==> src/rtl/traffic_light_pkg.sv <==
// Shared types and encodings for the traffic light bus monitor.
package traffic_light_pkg;

    localparam int unsigned LIGHT_W = 3;
    localparam int unsigned PHASE_W = 2;
    localparam int unsigned ERR_W   = 3;

    // One-hot codes seen on the light bus
    localparam logic [LIGHT_W-1:0] LIGHT_RED    = 3'b001;
    localparam logic [LIGHT_W-1:0] LIGHT_YELLOW = 3'b010;
    localparam logic [LIGHT_W-1:0] LIGHT_GREEN  = 3'b100;

    // Reported phase; PH_NONE also means "not synchronised"
    typedef enum logic [PHASE_W-1:0] {
        PH_NONE   = 2'd0,
        PH_RED    = 2'd1,
        PH_GREEN  = 2'd2,
        PH_YELLOW = 2'd3
    } phase_e;

    localparam logic [ERR_W-1:0] ERR_NONE  = 3'd0;
    localparam logic [ERR_W-1:0] ERR_ENC   = 3'd1;
    localparam logic [ERR_W-1:0] ERR_SEQ   = 3'd2;
    localparam logic [ERR_W-1:0] ERR_SHORT = 3'd3;
    localparam logic [ERR_W-1:0] ERR_LONG  = 3'd4;

    typedef enum logic [1:0] {
        ST_SYNC  = 2'd0,
        ST_ALIGN = 2'd1,
        ST_TRACK = 2'd2
    } state_e;

    // Error flags; bit 0 is the encoding error
    typedef struct packed {
        logic long_dw;
        logic short_dw;
        logic seq;
        logic enc;
    } err_bits_t;

    // Map a bus sample to a phase; anything not one of the three codes is PH_NONE
    function automatic phase_e decode_light(input logic [LIGHT_W-1:0] code);
        phase_e ph;
        case (code)
            LIGHT_RED:    ph = PH_RED;
            LIGHT_GREEN:  ph = PH_GREEN;
            LIGHT_YELLOW: ph = PH_YELLOW;
            default:      ph = PH_NONE;
        endcase
        return ph;
    endfunction

    // True when from->to is one of RED->GREEN, GREEN->YELLOW, YELLOW->RED
    function automatic logic seq_legal(input phase_e from, input phase_e to);
        logic ok;
        case (from)
            PH_RED:    ok = (to == PH_GREEN);
            PH_GREEN:  ok = (to == PH_YELLOW);
            PH_YELLOW: ok = (to == PH_RED);
            default:   ok = 1'b0;
        endcase
        return ok;
    endfunction

endpackage

==> src/rtl/traffic_light_monitor_if.sv <==
// Light bus plus monitor status outputs; the monitor is the slave side.
interface traffic_light_monitor_if #(
    parameter int unsigned DW = 16
);
    logic [2:0]    light;
    logic          err_clr;
    logic [1:0]    phase;
    logic          in_sync;
    logic [DW-1:0] dwell;
    logic          cycle_done;
    logic [DW-1:0] cycle_cnt;
    logic          err_pulse;
    logic [2:0]    err_code;
    logic [3:0]    err_sticky;

    modport master (
        output light, err_clr,
        input  phase, in_sync, dwell, cycle_done, cycle_cnt,
               err_pulse, err_code, err_sticky
    );

    modport slave (
        input  light, err_clr,
        output phase, in_sync, dwell, cycle_done, cycle_cnt,
               err_pulse, err_code, err_sticky
    );
endinterface

==> src/rtl/tl_phase_timer.sv <==
// Saturating dwell counter with short/long compares against the selected phase's expected dwell.
module tl_phase_timer
    import traffic_light_pkg::*;
#(
    parameter int unsigned DW            = 16,
    parameter int unsigned RED_CYCLES    = 51,
    parameter int unsigned GREEN_CYCLES  = 31,
    parameter int unsigned YELLOW_CYCLES = 11,
    parameter int unsigned TOL           = 0
) (
    input  logic          clk_i,
    input  logic          reset_i,
    input  logic          clear_i,
    input  logic          restart_i,
    input  logic          advance_i,
    input  phase_e        sel_i,
    output logic [DW-1:0] dwell_o,
    output logic          short_c_o,
    output logic          long_c_o
);

    // One extra bit so X+TOL+1 never overflows
    localparam int unsigned EW = DW + 1;

    logic [DW-1:0] dwell_q, dwell_d;
    logic [EW-1:0] exp_w, lo_w, hi1_w, dwell_w;

    // Next dwell: clear on bad code, 1 on a new phase, saturating increment otherwise
    always_comb begin
        dwell_d = dwell_q;
        if (clear_i) begin
            dwell_d = '0;
        end else if (restart_i) begin
            dwell_d = DW'(1);
        end else if (advance_i && (dwell_q != '1)) begin
            dwell_d = dwell_q + DW'(1);
        end
    end

    // Dwell counter register
    always_ff @(posedge clk_i) begin
        if (reset_i) begin
            dwell_q <= '0;
        end else begin
            dwell_q <= dwell_d;
        end
    end

    // Bounds for the phase currently being timed
    always_comb begin
        case (sel_i)
            PH_RED:    exp_w = EW'(RED_CYCLES);
            PH_GREEN:  exp_w = EW'(GREEN_CYCLES);
            PH_YELLOW: exp_w = EW'(YELLOW_CYCLES);
            default:   exp_w = '0;
        endcase
        lo_w    = (exp_w > EW'(TOL)) ? (exp_w - EW'(TOL)) : '0;
        hi1_w   = exp_w + EW'(TOL) + EW'(1);
        dwell_w = {1'b0, dwell_q};
    end

    assign dwell_o   = dwell_q;
    // Ending dwell too short if the phase ends now
    assign short_c_o = (dwell_w < lo_w);
    // One more sample of the same phase reaches X+TOL+1
    assign long_c_o  = ((dwell_w + EW'(1)) == hi1_w);

endmodule

==> src/rtl/traffic_light_monitor.sv <==
// Passive checker for the one-hot traffic light bus: phase tracking, timing, sequence and cycle count.
module traffic_light_monitor
    import traffic_light_pkg::*;
#(
    parameter int unsigned RED_CYCLES    = 51,
    parameter int unsigned GREEN_CYCLES  = 31,
    parameter int unsigned YELLOW_CYCLES = 11,
    parameter int unsigned TOL           = 0,
    parameter int unsigned DW            = 16
) (
    input  logic                    clk,
    input  logic                    reset,
    traffic_light_monitor_if.slave  mon
);

    state_e        state_q;
    phase_e        phase_q;
    logic          in_sync_q;
    logic          cycle_done_q;
    logic [DW-1:0] cycle_cnt_q;
    logic          err_pulse_q;
    logic [2:0]    err_code_q;
    err_bits_t     sticky_q;
    logic          enc_hold_q;
    logic          long_fired_q;
    logic          green_ok_q;
    logic          yellow_ok_q;

    phase_e        cur_ph;
    logic          code_ok, changed, seq_ok;
    logic          cycle_hit;
    logic          t_clear, t_restart, t_advance;
    logic          t_short, t_long;
    logic [DW-1:0] dwell;
    err_bits_t     err_bits;
    logic [2:0]    err_code_c;

    // Decode the sample and work out which events it produces this edge
    always_comb begin
        cur_ph    = decode_light(mon.light);
        code_ok   = (cur_ph != PH_NONE);
        changed   = code_ok && (state_q != ST_SYNC) && (cur_ph != phase_q);
        seq_ok    = seq_legal(phase_q, cur_ph);
        t_clear   = !code_ok;
        t_restart = code_ok && ((state_q == ST_SYNC) || changed);
        t_advance = code_ok && !t_restart;

        err_bits          = '0;
        // A run of bad codes reports once; a legal sample re-arms it
        err_bits.enc      = !code_ok && !enc_hold_q;
        err_bits.seq      = changed && !seq_ok;
        // A phase that already overran is not timed again when it ends
        err_bits.short_dw = changed && (state_q == ST_TRACK) && !long_fired_q && t_short;
        err_bits.long_dw  = code_ok && !changed && (state_q == ST_TRACK) && !long_fired_q && t_long;

        err_code_c = ERR_NONE;
        if (err_bits.enc) begin
            err_code_c = ERR_ENC;
        end else if (err_bits.seq) begin
            err_code_c = ERR_SEQ;
        end else if (err_bits.short_dw) begin
            err_code_c = ERR_SHORT;
        end else if (err_bits.long_dw) begin
            err_code_c = ERR_LONG;
        end

        // Only cycles whose GREEN and YELLOW were both entered legally while tracking count
        cycle_hit = changed && (state_q == ST_TRACK) && (phase_q == PH_YELLOW) &&
                    (cur_ph == PH_RED) && yellow_ok_q;
    end

    tl_phase_timer #(
        .DW            (DW),
        .RED_CYCLES    (RED_CYCLES),
        .GREEN_CYCLES  (GREEN_CYCLES),
        .YELLOW_CYCLES (YELLOW_CYCLES),
        .TOL           (TOL)
    ) u_timer (
        .clk_i     (clk),
        .reset_i   (reset),
        .clear_i   (t_clear),
        .restart_i (t_restart),
        .advance_i (t_advance),
        .sel_i     (phase_q),
        .dwell_o   (dwell),
        .short_c_o (t_short),
        .long_c_o  (t_long)
    );

    // Monitor FSM with registered status outputs
    always_ff @(posedge clk) begin
        if (reset) begin
            state_q      <= ST_SYNC;
            phase_q      <= PH_NONE;
            in_sync_q    <= 1'b0;
            cycle_done_q <= 1'b0;
            cycle_cnt_q  <= '0;
            err_pulse_q  <= 1'b0;
            err_code_q   <= ERR_NONE;
            sticky_q     <= '0;
            enc_hold_q   <= 1'b0;
            long_fired_q <= 1'b0;
            green_ok_q   <= 1'b0;
            yellow_ok_q  <= 1'b0;
        end else begin
            cycle_done_q <= cycle_hit;
            if (cycle_hit) begin
                cycle_cnt_q <= cycle_cnt_q + DW'(1);
            end
            err_pulse_q <= |err_bits;
            err_code_q  <= err_code_c;
            // A clear on the same edge as a new error keeps only the new error's bits
            sticky_q    <= mon.err_clr ? err_bits : err_bits_t'(sticky_q | err_bits);

            if (!code_ok) begin
                state_q      <= ST_SYNC;
                phase_q      <= PH_NONE;
                in_sync_q    <= 1'b0;
                enc_hold_q   <= 1'b1;
                long_fired_q <= 1'b0;
                green_ok_q   <= 1'b0;
                yellow_ok_q  <= 1'b0;
            end else begin
                enc_hold_q <= 1'b0;
                in_sync_q  <= 1'b1;
                case (state_q)
                    ST_SYNC: begin
                        phase_q      <= cur_ph;
                        long_fired_q <= 1'b0;
                        state_q      <= ST_ALIGN;
                    end
                    ST_ALIGN: begin
                        // First phase was seen part-way through; its cycle is not counted
                        if (changed) begin
                            phase_q      <= cur_ph;
                            long_fired_q <= 1'b0;
                            state_q      <= ST_TRACK;
                        end
                    end
                    ST_TRACK: begin
                        if (changed) begin
                            phase_q      <= cur_ph;
                            long_fired_q <= 1'b0;
                            green_ok_q   <= seq_ok && (cur_ph == PH_GREEN);
                            yellow_ok_q  <= seq_ok && (cur_ph == PH_YELLOW) && green_ok_q;
                        end else if (err_bits.long_dw) begin
                            long_fired_q <= 1'b1;
                        end
                    end
                    default: begin
                        state_q <= ST_SYNC;
                        phase_q <= PH_NONE;
                    end
                endcase
            end
        end
    end

    assign mon.phase      = phase_q;
    assign mon.in_sync    = in_sync_q;
    assign mon.dwell      = dwell;
    assign mon.cycle_done = cycle_done_q;
    assign mon.cycle_cnt  = cycle_cnt_q;
    assign mon.err_pulse  = err_pulse_q;
    assign mon.err_code   = err_code_q;
    assign mon.err_sticky = sticky_q;

endmodule

==> src/flat_wrapper.sv <==
// flat-port wrapper written by rule: the top's interface ports become plain ports
module traffic_light_monitor_flat import traffic_light_pkg::*;
#(
    parameter int unsigned RED_CYCLES    = 51,
    parameter int unsigned GREEN_CYCLES  = 31,
    parameter int unsigned YELLOW_CYCLES = 11,
    parameter int unsigned TOL           = 0,
    parameter int unsigned DW            = 16
)
  (clk, reset, mon_light, mon_err_clr, mon_phase, mon_in_sync, mon_dwell, mon_cycle_done, mon_cycle_cnt, mon_err_pulse, mon_err_code, mon_err_sticky);
  traffic_light_monitor_if #(.DW(DW)) mon_i ();
  input  logic clk;
  input  logic reset;
  input wire logic [$bits(mon_i.light)-1:0] mon_light;
  input wire logic [$bits(mon_i.err_clr)-1:0] mon_err_clr;
  output wire logic [$bits(mon_i.phase)-1:0] mon_phase;
  output wire logic [$bits(mon_i.in_sync)-1:0] mon_in_sync;
  output wire logic [$bits(mon_i.dwell)-1:0] mon_dwell;
  output wire logic [$bits(mon_i.cycle_done)-1:0] mon_cycle_done;
  output wire logic [$bits(mon_i.cycle_cnt)-1:0] mon_cycle_cnt;
  output wire logic [$bits(mon_i.err_pulse)-1:0] mon_err_pulse;
  output wire logic [$bits(mon_i.err_code)-1:0] mon_err_code;
  output wire logic [$bits(mon_i.err_sticky)-1:0] mon_err_sticky;
  assign mon_i.light = mon_light;
  assign mon_i.err_clr = mon_err_clr;
  assign mon_phase = mon_i.phase;
  assign mon_in_sync = mon_i.in_sync;
  assign mon_dwell = mon_i.dwell;
  assign mon_cycle_done = mon_i.cycle_done;
  assign mon_cycle_cnt = mon_i.cycle_cnt;
  assign mon_err_pulse = mon_i.err_pulse;
  assign mon_err_code = mon_i.err_code;
  assign mon_err_sticky = mon_i.err_sticky;
  traffic_light_monitor #(.RED_CYCLES(RED_CYCLES), .GREEN_CYCLES(GREEN_CYCLES), .YELLOW_CYCLES(YELLOW_CYCLES), .TOL(TOL), .DW(DW)) u_core (.clk(clk), .reset(reset), .mon(mon_i));
endmodule
==> config.mk <==
export PLATFORM = asap7
export DESIGN_NAME = traffic_light_monitor_flat
export DESIGN_NICKNAME = d
export VERILOG_FILES = /design/src/rtl/traffic_light_pkg.sv /design/src/rtl/traffic_light_monitor_if.sv /design/src/rtl/tl_phase_timer.sv /design/src/rtl/traffic_light_monitor.sv /design/src/flat_wrapper.sv
export SDC_FILE = /design/constraint.sdc
export NUM_CORES = 1
export LEC_CHECK = 0
export BUFFER_PORTS_ARGS = -buffer_cell BUFx2_ASAP7_75t_R
export CORE_MARGIN = 1.2
export CORE_UTILIZATION = 30
export CORNER = TC
export CTS_CLUSTER_DIAMETER = 40
export CTS_CLUSTER_SIZE = 12
export DETAILED_ROUTE_END_ITERATION = 6
export GPL_TIMING_DRIVEN = 1
export PLACE_DENSITY = 0.57
export SLEW_MARGIN = 30
export SYNTH_ARGS = -nofsm -noshare
export SYNTH_HDL_FRONTEND = slang
export SYNTH_SLANG_ARGS = --single-unit
==> constraint.sdc <==
# times in ps, capacitances in fF
create_clock -name clk -period 380 [get_ports clk]
set_input_delay 57 -clock clk [delete_from_list [all_inputs] [get_ports clk]]
set_output_delay 57 -clock clk [all_outputs]
set_load 5 [all_outputs]
Yosys cells after proc, flatten, opt, wreduce, memory -nomap -nowiden

Index checks and enable logic that the tools add are counted.

Reductions and logical operators: 41
Mux-type cells: 21
Add/sub/neg operators: 4
Equality and inequality tests: 17
$lt $le $gt $ge: 2
Bitwise logic cells: 3

Operator list:

| cell                    | number |
|---|---|
| $add A16 B1 Y16 const B | 2 |
| $logic_and A1 B1 Y1     | 20 |
| $pmux W6 S3             | 1 |
| $add A16 B1 Y17 const B | 1 |
| $add A17 B1 Y17 const B | 1 |
| $eq A17 B17 Y1          | 1 |
| $gt A17 B1 Y1 const B   | 1 |
| $lt A16 B17 Y1          | 1 |
| $mux W17                | 1 |
| $ne A16 B16 Y1 const B  | 1 |
| $pmux W2 S3             | 2 |
| $eq A2 B2 Y1 const B    | 5 |
| $mux W1                 | 8 |
| $mux W2                 | 4 |
| $reduce_or A4 Y1        | 2 |
| $eq A2 B1 Y1 const B    | 3 |
| $logic_not A1 Y1        | 6 |
| $pmux W1 S3             | 2 |
| $reduce_bool A2 Y1      | 3 |
| $reduce_or A2 Y1        | 3 |
| $mux W4                 | 1 |
| $ne A2 B1 Y1 const B    | 2 |
| $or A4 B4 Y4            | 1 |
| $pmux W2 S2             | 1 |
| 13 further kinds        | 15 |

Register bits: 50
Logic and storage cells: 107
Output and inout bits: 44
Input bits: 6

Longest topological paths before layout

Gate-level depths: netlist of the first run.

Depth in word-level cells: 14
Mapped depth: 9
Depth with buffers taken out: 7

Hierarchy

From an unflattened synthesis of the first run, not the netlist that was laid out.

Cells, all modules: 357
Area total of the unflattened synthesis: 43.434 sq um

By module, submodules not included:

| module                | instances | area an instance (sq um) | sequential area each (sq um) | cells an instance |
|---|---|---|---|---|
| traffic_light_monitor | 1         | 26.011                   | 9.914                        | 208 |
| tl_phase_timer        | 1         | 17.423                   | 4.666                        | 149 |

Worst setup path before layout of the first run

OpenSTA, ideal clock, no wires.

Path type: register to register
Start point: reg u_core.u_timer.dwell_q[3], in the netlist u_core.u_timer.dwell_o[3]
End point: reg u_core.long_fired_q
Library setup time: 20.7 ps
Cell stages (with the launch flop): 9
Arrival: 334.6 ps
Buffers on the path: 1
Setup slack: 24.6 ps
Period minus slack after synthesis: 355.4 ps
Data required time: 359.3 ps
Path through: DFFHQNx1 -> BUFx6f -> OR4x2 -> OR3x2 -> OR4x1 -> AO221x1 -> OR4x1 -> OR5x1 -> AOI21x1

Cells in the longest elaborated chain, start to end: 5

Ends and longest elaborated chain:

| what                        | line                         | text |
|---|---|---|
| from (decl)                 | tl_phase_timer.sv:25         | `logic [DW-1:0] dwell_q, dwell_d;` |
| from (signal assigned)      | tl_phase_timer.sv:45         | `dwell_q <= dwell_d;` |
| $add A16 B1 Y17             | tl_phase_timer.sv:66         | `assign long_c_o = ((dwell_w + EW'(1)) == hi1_w);` |
| $eq A17 B17 Y1              | tl_phase_timer.sv:66         |  |
| $logic_and A1 B1 Y1         | traffic_light_monitor.sv:54  | `err_bits.long_dw = code_ok && !changed && (state_q == ST_TRACK) && !long_fired_q && t_long;` |
| $ne A3 B1 Y1 (no line)      | n/a                          |  |
| $reduce_and A3 Y1 (no line) | n/a                          |  |
| to (signal assigned)        | traffic_light_monitor.sv:102 | `long_fired_q <= 1'b0;` |
| to (signal assigned)        | traffic_light_monitor.sv:120 | `long_fired_q <= 1'b0;` |
| to (signal assigned)        | traffic_light_monitor.sv:129 | `long_fired_q <= 1'b0;` |
| to (decl)                   | traffic_light_monitor.sv:25  | `logic long_fired_q;` |

Every way passes these cells.
A chain may end at the register's enable or synchronous reset.

Final worst setup path of the first run

Start point: reg u_core.u_timer.dwell_q[0], in the netlist u_core.u_timer.dwell_o[0]
End point: reg u_core.long_fired_q

Same word-level chain as after synthesis.

==> impl_metrics.py, run 1 <==
metrics = {
    "outcome": {
        "status": "finished clean",
    },
    "timing": {
        "setup_viol": 0,
        "fin_crit_ps": 351,
        "fin_hold_ws_ps": 23.6,
        "skew_ps": 3.65,
        "slew_headroom": 0.648,
        "fmaxAchievable_ghz": 2.85,
        "final_max_slew_viol_count": 0,
        "period_share": 0.924,
        "fin_setup_tns_ps": 0,
        "rsz0062_at_grt": "no",
        "tightest_slew_ps": 113,
        "hold_violations": 0,
    },
    "route": {
        "vias": 3045,
        "drt_iter0_markers": 48,
        "drt-wirelength-per-cell_um": 1.74,
        "drt-total-wl_um": 855,
        "firstDrtPassIters": 4,
        "vias_per_cell": 6.20,
        "final_antenna_net_count": 0,
        "drc": 0,
    },
    "worst_setup_path": {
        "crit_type": "reg -> reg",
        "cp_max_fo": 4,
        "cp-end-kind": "flop",
        "cp.arrival_ps": 401,
        "startpoint_type": "flop",
        "crit_required_ps": 430,
    },
    "pwr": {
        "peakVddDrop_mv": 1.73,
        "cellPowerDensity_nw_per_um2": 6030,
        "leakage_nw": 50.7,
    },
    "grt": {
        "grt_usage": 0.0514,
        "grt-ovfl-total": 0,
        "grt_pass1_wl_um": 1390,
        "grt_max_degree": 21,
        "grt_pass1_vias": 2813,
    },
    "logic_synthesis": {
        "ys_types": 38,
        "syn_inst": 342,
        "yosys-top-cells-area": "DFFHQNx1 35%, XNOR2x2 7.2%, OA21x2 7.0%, INVx1 6.2%, OR3x1 3.7%",
        "synth_fp_nets": 348,
        "synth_area_leader_cell": "DFFHQNx1",
        "synth_warnings": 1,
        "synth-async-reset-ratio": 0,
        "syn_area_um2": 42.2,
        "synth.top_cell.area_share": 0.345,
        "yosys-top-cells-count": "60 x INVx1, 50 x DFFHQNx1, 29 x OA21x2",
        "yosys_most_used_dff": "DFFHQNx1",
        "avgSynthCellArea_um2": 0.124,
        "synth-seq-area-share": 0.345,
        "yosys_register_bits": 50,
        "yosysMostFrequentCell": "INVx1",
    },
    "floorplanning": {
        "die_area_um2": 203,
        "io_pins": 50,
        "start_util": 0.309,
        "fp.dieW_um": 14.3,
        "core_um2": 137,
        "rows": 43,
        "die_h_um": 14.3,
    },
    "layout": {
        "design_area_um2": 49.8,
        "final_core_util": 0.364,
        "fillers": 684,
        "area_growth_pct": 17.8,
        "diodes": 0,
        "drive_gt1_frac": 0.425,
        "final_nets": 410,
    },
    "clock_tree": {
        "cts_sinks": 50,
        "cts_buffers": 5,
        "cts.reportedPaths.clkPinSlew_ps": 29,
        "post_cts_resized": 0,
        "h-tree-depth": 2,
        "cts_buffer_depth": 2,
        "cts_tree": "built",
        "cts_hold_buf": 0,
        "cts_root_buf": "BUFx4",
        "insertion_delay_ps": 59,
        "cts_setup_buffers": 0,
    },
    "min_path": {
        "hp-class": "in -> reg",
    },
    "flow_run": {
        "cap_violations": 0,
    },
    "placed_design": {
        "placed_area_um2": 48.9,
        "dpl.hpwl_um": 671,
        "io_buffers": 49,
        "gp_congestion": 0.533,
    },
}
==> critical path: stages, from the launching register on <==
cell and delay [ps]:
DFFHQNx1 62, OR5x2 68, OR5x1 63, NOR3x1 26, OAI22x1 19, OR4x1 39
OR5x1 50, AOI21x1 13
==> worst paths after layout <==
| kind | endpoint | slack, ps | cells past startpoint | from |
|---|---|---|---|---|
| min | u_core.mon.cycle_done | 24 | 2 | reset |
| max reg2reg | u_core.long_fired_q | 29 | 7 | u_core.u_timer.dwell_o[0] |
| min reg2reg | u_core.long_fired_q | 56 | 1 | u_core.long_fired_q |
| max | u_core.long_fired_q | 29 | 7 | u_core.u_timer.dwell_o[0] |
==> metal layers <==
metal | track usage | wire length, um | vias up
M7 | 0 | 0 | -
M6 | 0 | 0 | 0
M5 | 0.0115 | 17 | 0
M4 | 0.0173 | 55 | 24
M3 | 0.100 | 403 | 121
M2 | 0.120 | 378 | 1637
M1 | - | - | 1263
==> metrics by stage <==
step	cells	setup slack, ps	power, mW
finish	491	29.1	0.300
CTS	491	29.1	0.303
detailed placement	483	4.93	0.216
global placement	483	6.86	0.216
floorplan	342	24.6	0.206
global route	491	18.5	0.310
==> cell families after synthesis <==
group                    count (synthesis)  share of synthesized area
AO/OA/AOI/OAI                           67                      0.179
XOR/XNOR                                27                      0.104
AND/OR/NAND/NOR                        116                      0.263
adder cells (fa/ha/maj)                  2                    0.00621
buffers and inverters                   80                      0.102
flip-flops                              50                      0.345
==> report_power, final <==
group,switching (mW),total [mW],internal (mW)
clock network,0.0522,0.0915,0.0393
logic,0.0261,0.0481,0.0220
registers,0.00191,0.161,0.159
total,0.0802,0.300,0.220
==> state kept, by name (all words and copies together) (netlist names) <==
register / cells
u_core.yellow_ok_q: 1
u_core.state_q: 2
u_core.mon.phase: 2
u_core.mon.cycle_cnt: 16
u_core.mon.cycle_done: 1
u_core.enc_hold_q: 1
u_core.mon.err_sticky: 4
u_core.mon.in_sync: 1
u_core.mon.err_code: 3
u_core.u_timer.dwell_o: 16
u_core.green_ok_q: 1
u_core.long_fired_q: 1
u_core.mon.err_pulse: 1
==> layout make-up <==
type                            count  area [um^2]  area share
Clock buffer                        7        0.787      0.0158
Tap cell                           86         2.51      0.0504
Sequential cell                    50         14.6       0.293
Clock inverter                      1        0.102     0.00205
Timing Repair Buffer               74         5.76       0.116
Inverter                           61         2.68      0.0539
Multi-Input combinational cell    212         23.3       0.469
==> cells in the final DEF (no fill, tap or decap), types with 2 or more instances in the layout <==
master | netlist | routed
BUFx3 | 4 | 25
OR3x1 | 18 | 18
AO221x1 | 5 | 5
BUFx4 | 0 | 5
MAJx2 | 2 | 2
AOI21x1 | 4 | 4
AO21x1 | 7 | 7
XOR2x2 | 5 | 5
AND3x1 | 15 | 15
NAND3x1 | 2 | 2
NOR3x1 | 3 | 3
AND5x1 | 4 | 4
OA21x2 | 29 | 29
OR2x2 | 7 | 7
INVx1 | 60 | 60
XNOR2x2 | 19 | 19
OAI21x1 | 9 | 9
AND4x1 | 5 | 5
OA211x2 | 7 | 7
AND2x2 | 16 | 16
OR5x1 | 6 | 6
NAND2x1 | 11 | 11
NOR2x1 | 15 | 15
OR4x1 | 11 | 11
BUFx2 | 12 | 50
XNOR2x1 | 3 | 3
DFFHQNx1 | 50 | 50
No activity file was read; power rests on OpenSTA's default activity.
==> run 2: changes to the inputs <==
--- a/config.mk
+++ b/config.mk
@@ -14,6 +14,7 @@
 export DETAILED_ROUTE_END_ITERATION = 6
 export GPL_TIMING_DRIVEN = 1
 export PLACE_DENSITY = 0.57
+export SETUP_SLACK_MARGIN = 30.0
 export SLEW_MARGIN = 30
 export SYNTH_ARGS = -nofsm -noshare
 export SYNTH_HDL_FRONTEND = slang
==> impl_metrics.py, run 2 (synthesis gave the netlist of run 1 again) <==
metrics = {
    "pwr": {
        "clkPwrFrac": 0.346,
        "combPwrFrac": 0.149,
        "leakage_nw": 51.5,
        "switchingPower_mw": 0.0836,
        "power_frac_seq": 0.506,
        "p_int_mw": 0.234,
        "cellPowerDensity_nw_per_um2": 6300,
        "peakVddDrop_mv": 2.68,
        "finalPower_mw": 0.317,
        "p_sw_frac": 0.263,
    },
    "floorplanning": {
        "die_area_um2": 203,
        "core_um2": 137,
        "rows": 43,
        "fp.dieW_um": 14.3,
        "start_util": 0.309,
        "die_h_um": 14.3,
        "io_pins": 50,
    },
    "worst_setup_path": {
        "slowest_stage": "OR5x2",
        "crit_type": "reg -> reg",
        "startpoint_type": "flop",
        "cp-end-kind": "flop",
        "crit_chain": "OR5x2 > OR5x1 > NOR3x1 > OAI22x1 > OR4x1 > OR5x1 > AOI21x1",
        "cp_common_cell": "OR5x1",
        "cp_max_fo": 4,
        "cp.arrival_ps": 390,
        "crit_required_ps": 427,
        "critPathMaxStageDelay_ps": 67,
    },
    "flow_run": {
        "cap_violations": 0,
    },
    "route": {
        "drt-wirelength-per-cell_um": 1.66,
        "drt_iter0_markers": 61,
        "firstDrtPassIters": 3,
        "drt-total-wl_um": 816,
        "final_antenna_net_count": 0,
        "wl_m3_um": 384,
        "vias": 3022,
        "route.m4.wl_um": 50,
        "m2Wirelength_um": 358,
        "vias_per_cell": 6.14,
        "drc": 0,
    },
    "grt": {
        "grt_usage": 0.0487,
        "grt-ovfl-total": 0,
        "grt_pass1_vias": 2842,
        "grt_pass1_wl_um": 1340,
        "grt_max_degree": 21,
    },
    "clock_tree": {
        "cts_sinks": 50,
        "cts_tree": "built",
        "cts_buffer_depth": 2,
        "insertion_delay_ps": 61,
        "cts.reportedPaths.clkPinSlew_ps": 33,
        "h-tree-depth": 2,
        "cts_hold_buf": 0,
        "cts_root_buf": "BUFx4",
        "cts_buffers": 5,
    },
    "timing": {
        "period_share": 0.902,
        "rsz0062_at_grt": "yes",
        "final_max_slew_viol_count": 0,
        "setup_viol": 0,
        "fin_setup_tns_ps": 0,
        "fin_ws_ps": 37.4,
        "fmaxAchievable_ghz": 2.92,
        "hold_violations": 0,
        "slew_headroom": 0.648,
        "skew_ps": 5.38,
        "fin_crit_ps": 343,
        "tightest_slew_ps": 113,
    },
    "layout": {
        "register_area_um2": 14.6,
        "final_core_util": 0.368,
        "area_growth_pct": 19.2,
        "layout_commonest_cell": "INVx1",
        "fillers": 679,
        "final_nets": 411,
        "mostFrequentLayoutCells": "60 x INVx1, 50 x DFFHQNx1, 49 x BUFx2",
        "multi_input_area_um2": 23.4,
        "drive_gt1_frac": 0.429,
        "fin_cells": 492,
        "diodes": 0,
    },
    "placed_design": {
        "place_ws_ps": 15.6,
        "io_buffers": 49,
        "dp.cells": 478,
        "dpl.hpwl_um": 646,
        "gp_congestion": 0.559,
    },
    "outcome": {
        "status": "finished clean",
    },
    "min_path": {
        "hp-class": "in -> reg",
    },
}
[run 2: layout make-up]
| class | count | share of cell area |
|---|---|---|
| well taps | 86 | 0.0498 |
| repair buffers | 75 | 0.116 |
| multi-input cells | 212 | 0.464 |
| flip-flops and latches | 50 | 0.290 |
| clock buffers | 6 | 0.0188 |
| inverters | 61 | 0.0533 |
| clock inverters | 2 | 0.00840 |
[run 2: power groups by stage]
stage	clock, mW	combinational, mW	sequential [mW]
after detailed placement	0	0.0470	0.168
after CTS	0.112	0.0474	0.161
after floorplan	0	0.0386	0.167
after global placement	0	0.0471	0.168
final	0.110	0.0471	0.161
after global routing	0.117	0.0494	0.161
[run 2: routing by layer]
metal	up-vias	part of all wire	global-route usage
M1	1267	-	-
M2	1618	0.44	0.112
M3	109	0.47	0.0954
M4	28	0.061	0.0168
M5	0	0.028	0.0125
M6	0	0	0
M7	-	0	0
[run 2: metrics by stage]
| step | hold slack (ps) | cell area (um^2) |
|---|---|---|
| after floorplan | 53.0 | 42.3 |
| after global placement | 55.4 | 48.4 |
| after detailed placement | 56.0 | 48.4 |
| after CTS | 24.4 | 50.0 |
| after global routing | 23.5 | 50.3 |
| final | 21.6 | 50.3 |
[run 2: repair_timing]
| item | in CTS | in global routing |
|---|---|---|
| pin swaps | 0 | 3 |
| endpoints found under the hold margin | 0 | 0 |
| setup buffers | 2 | 4 |
| resized for setup | 0 | 1 |
| setup endpoints to repair | 5 | 6 |
[run 2: worst paths after layout]
path / from / to / slack (ps) / depth (start not counted)
worst min register to register: u_core.long_fired_q / u_core.long_fired_q / 56 / 1
worst max-delay path: u_core.u_timer.dwell_o[0] / u_core.long_fired_q / 37 / 7
worst min-delay path: reset / u_core.mon.cycle_done / 22 / 2
worst max register to register: u_core.u_timer.dwell_o[0] / u_core.long_fired_q / 37 / 7
[run 2: worst max-delay path, delay by kind of cell (launching register included)]
| family | cells | cell delay, ps |
|---|---|---|
| flops | 1 | 61 |
| compound gates | 2 | 33 |
| simple gates | 5 | 234 |
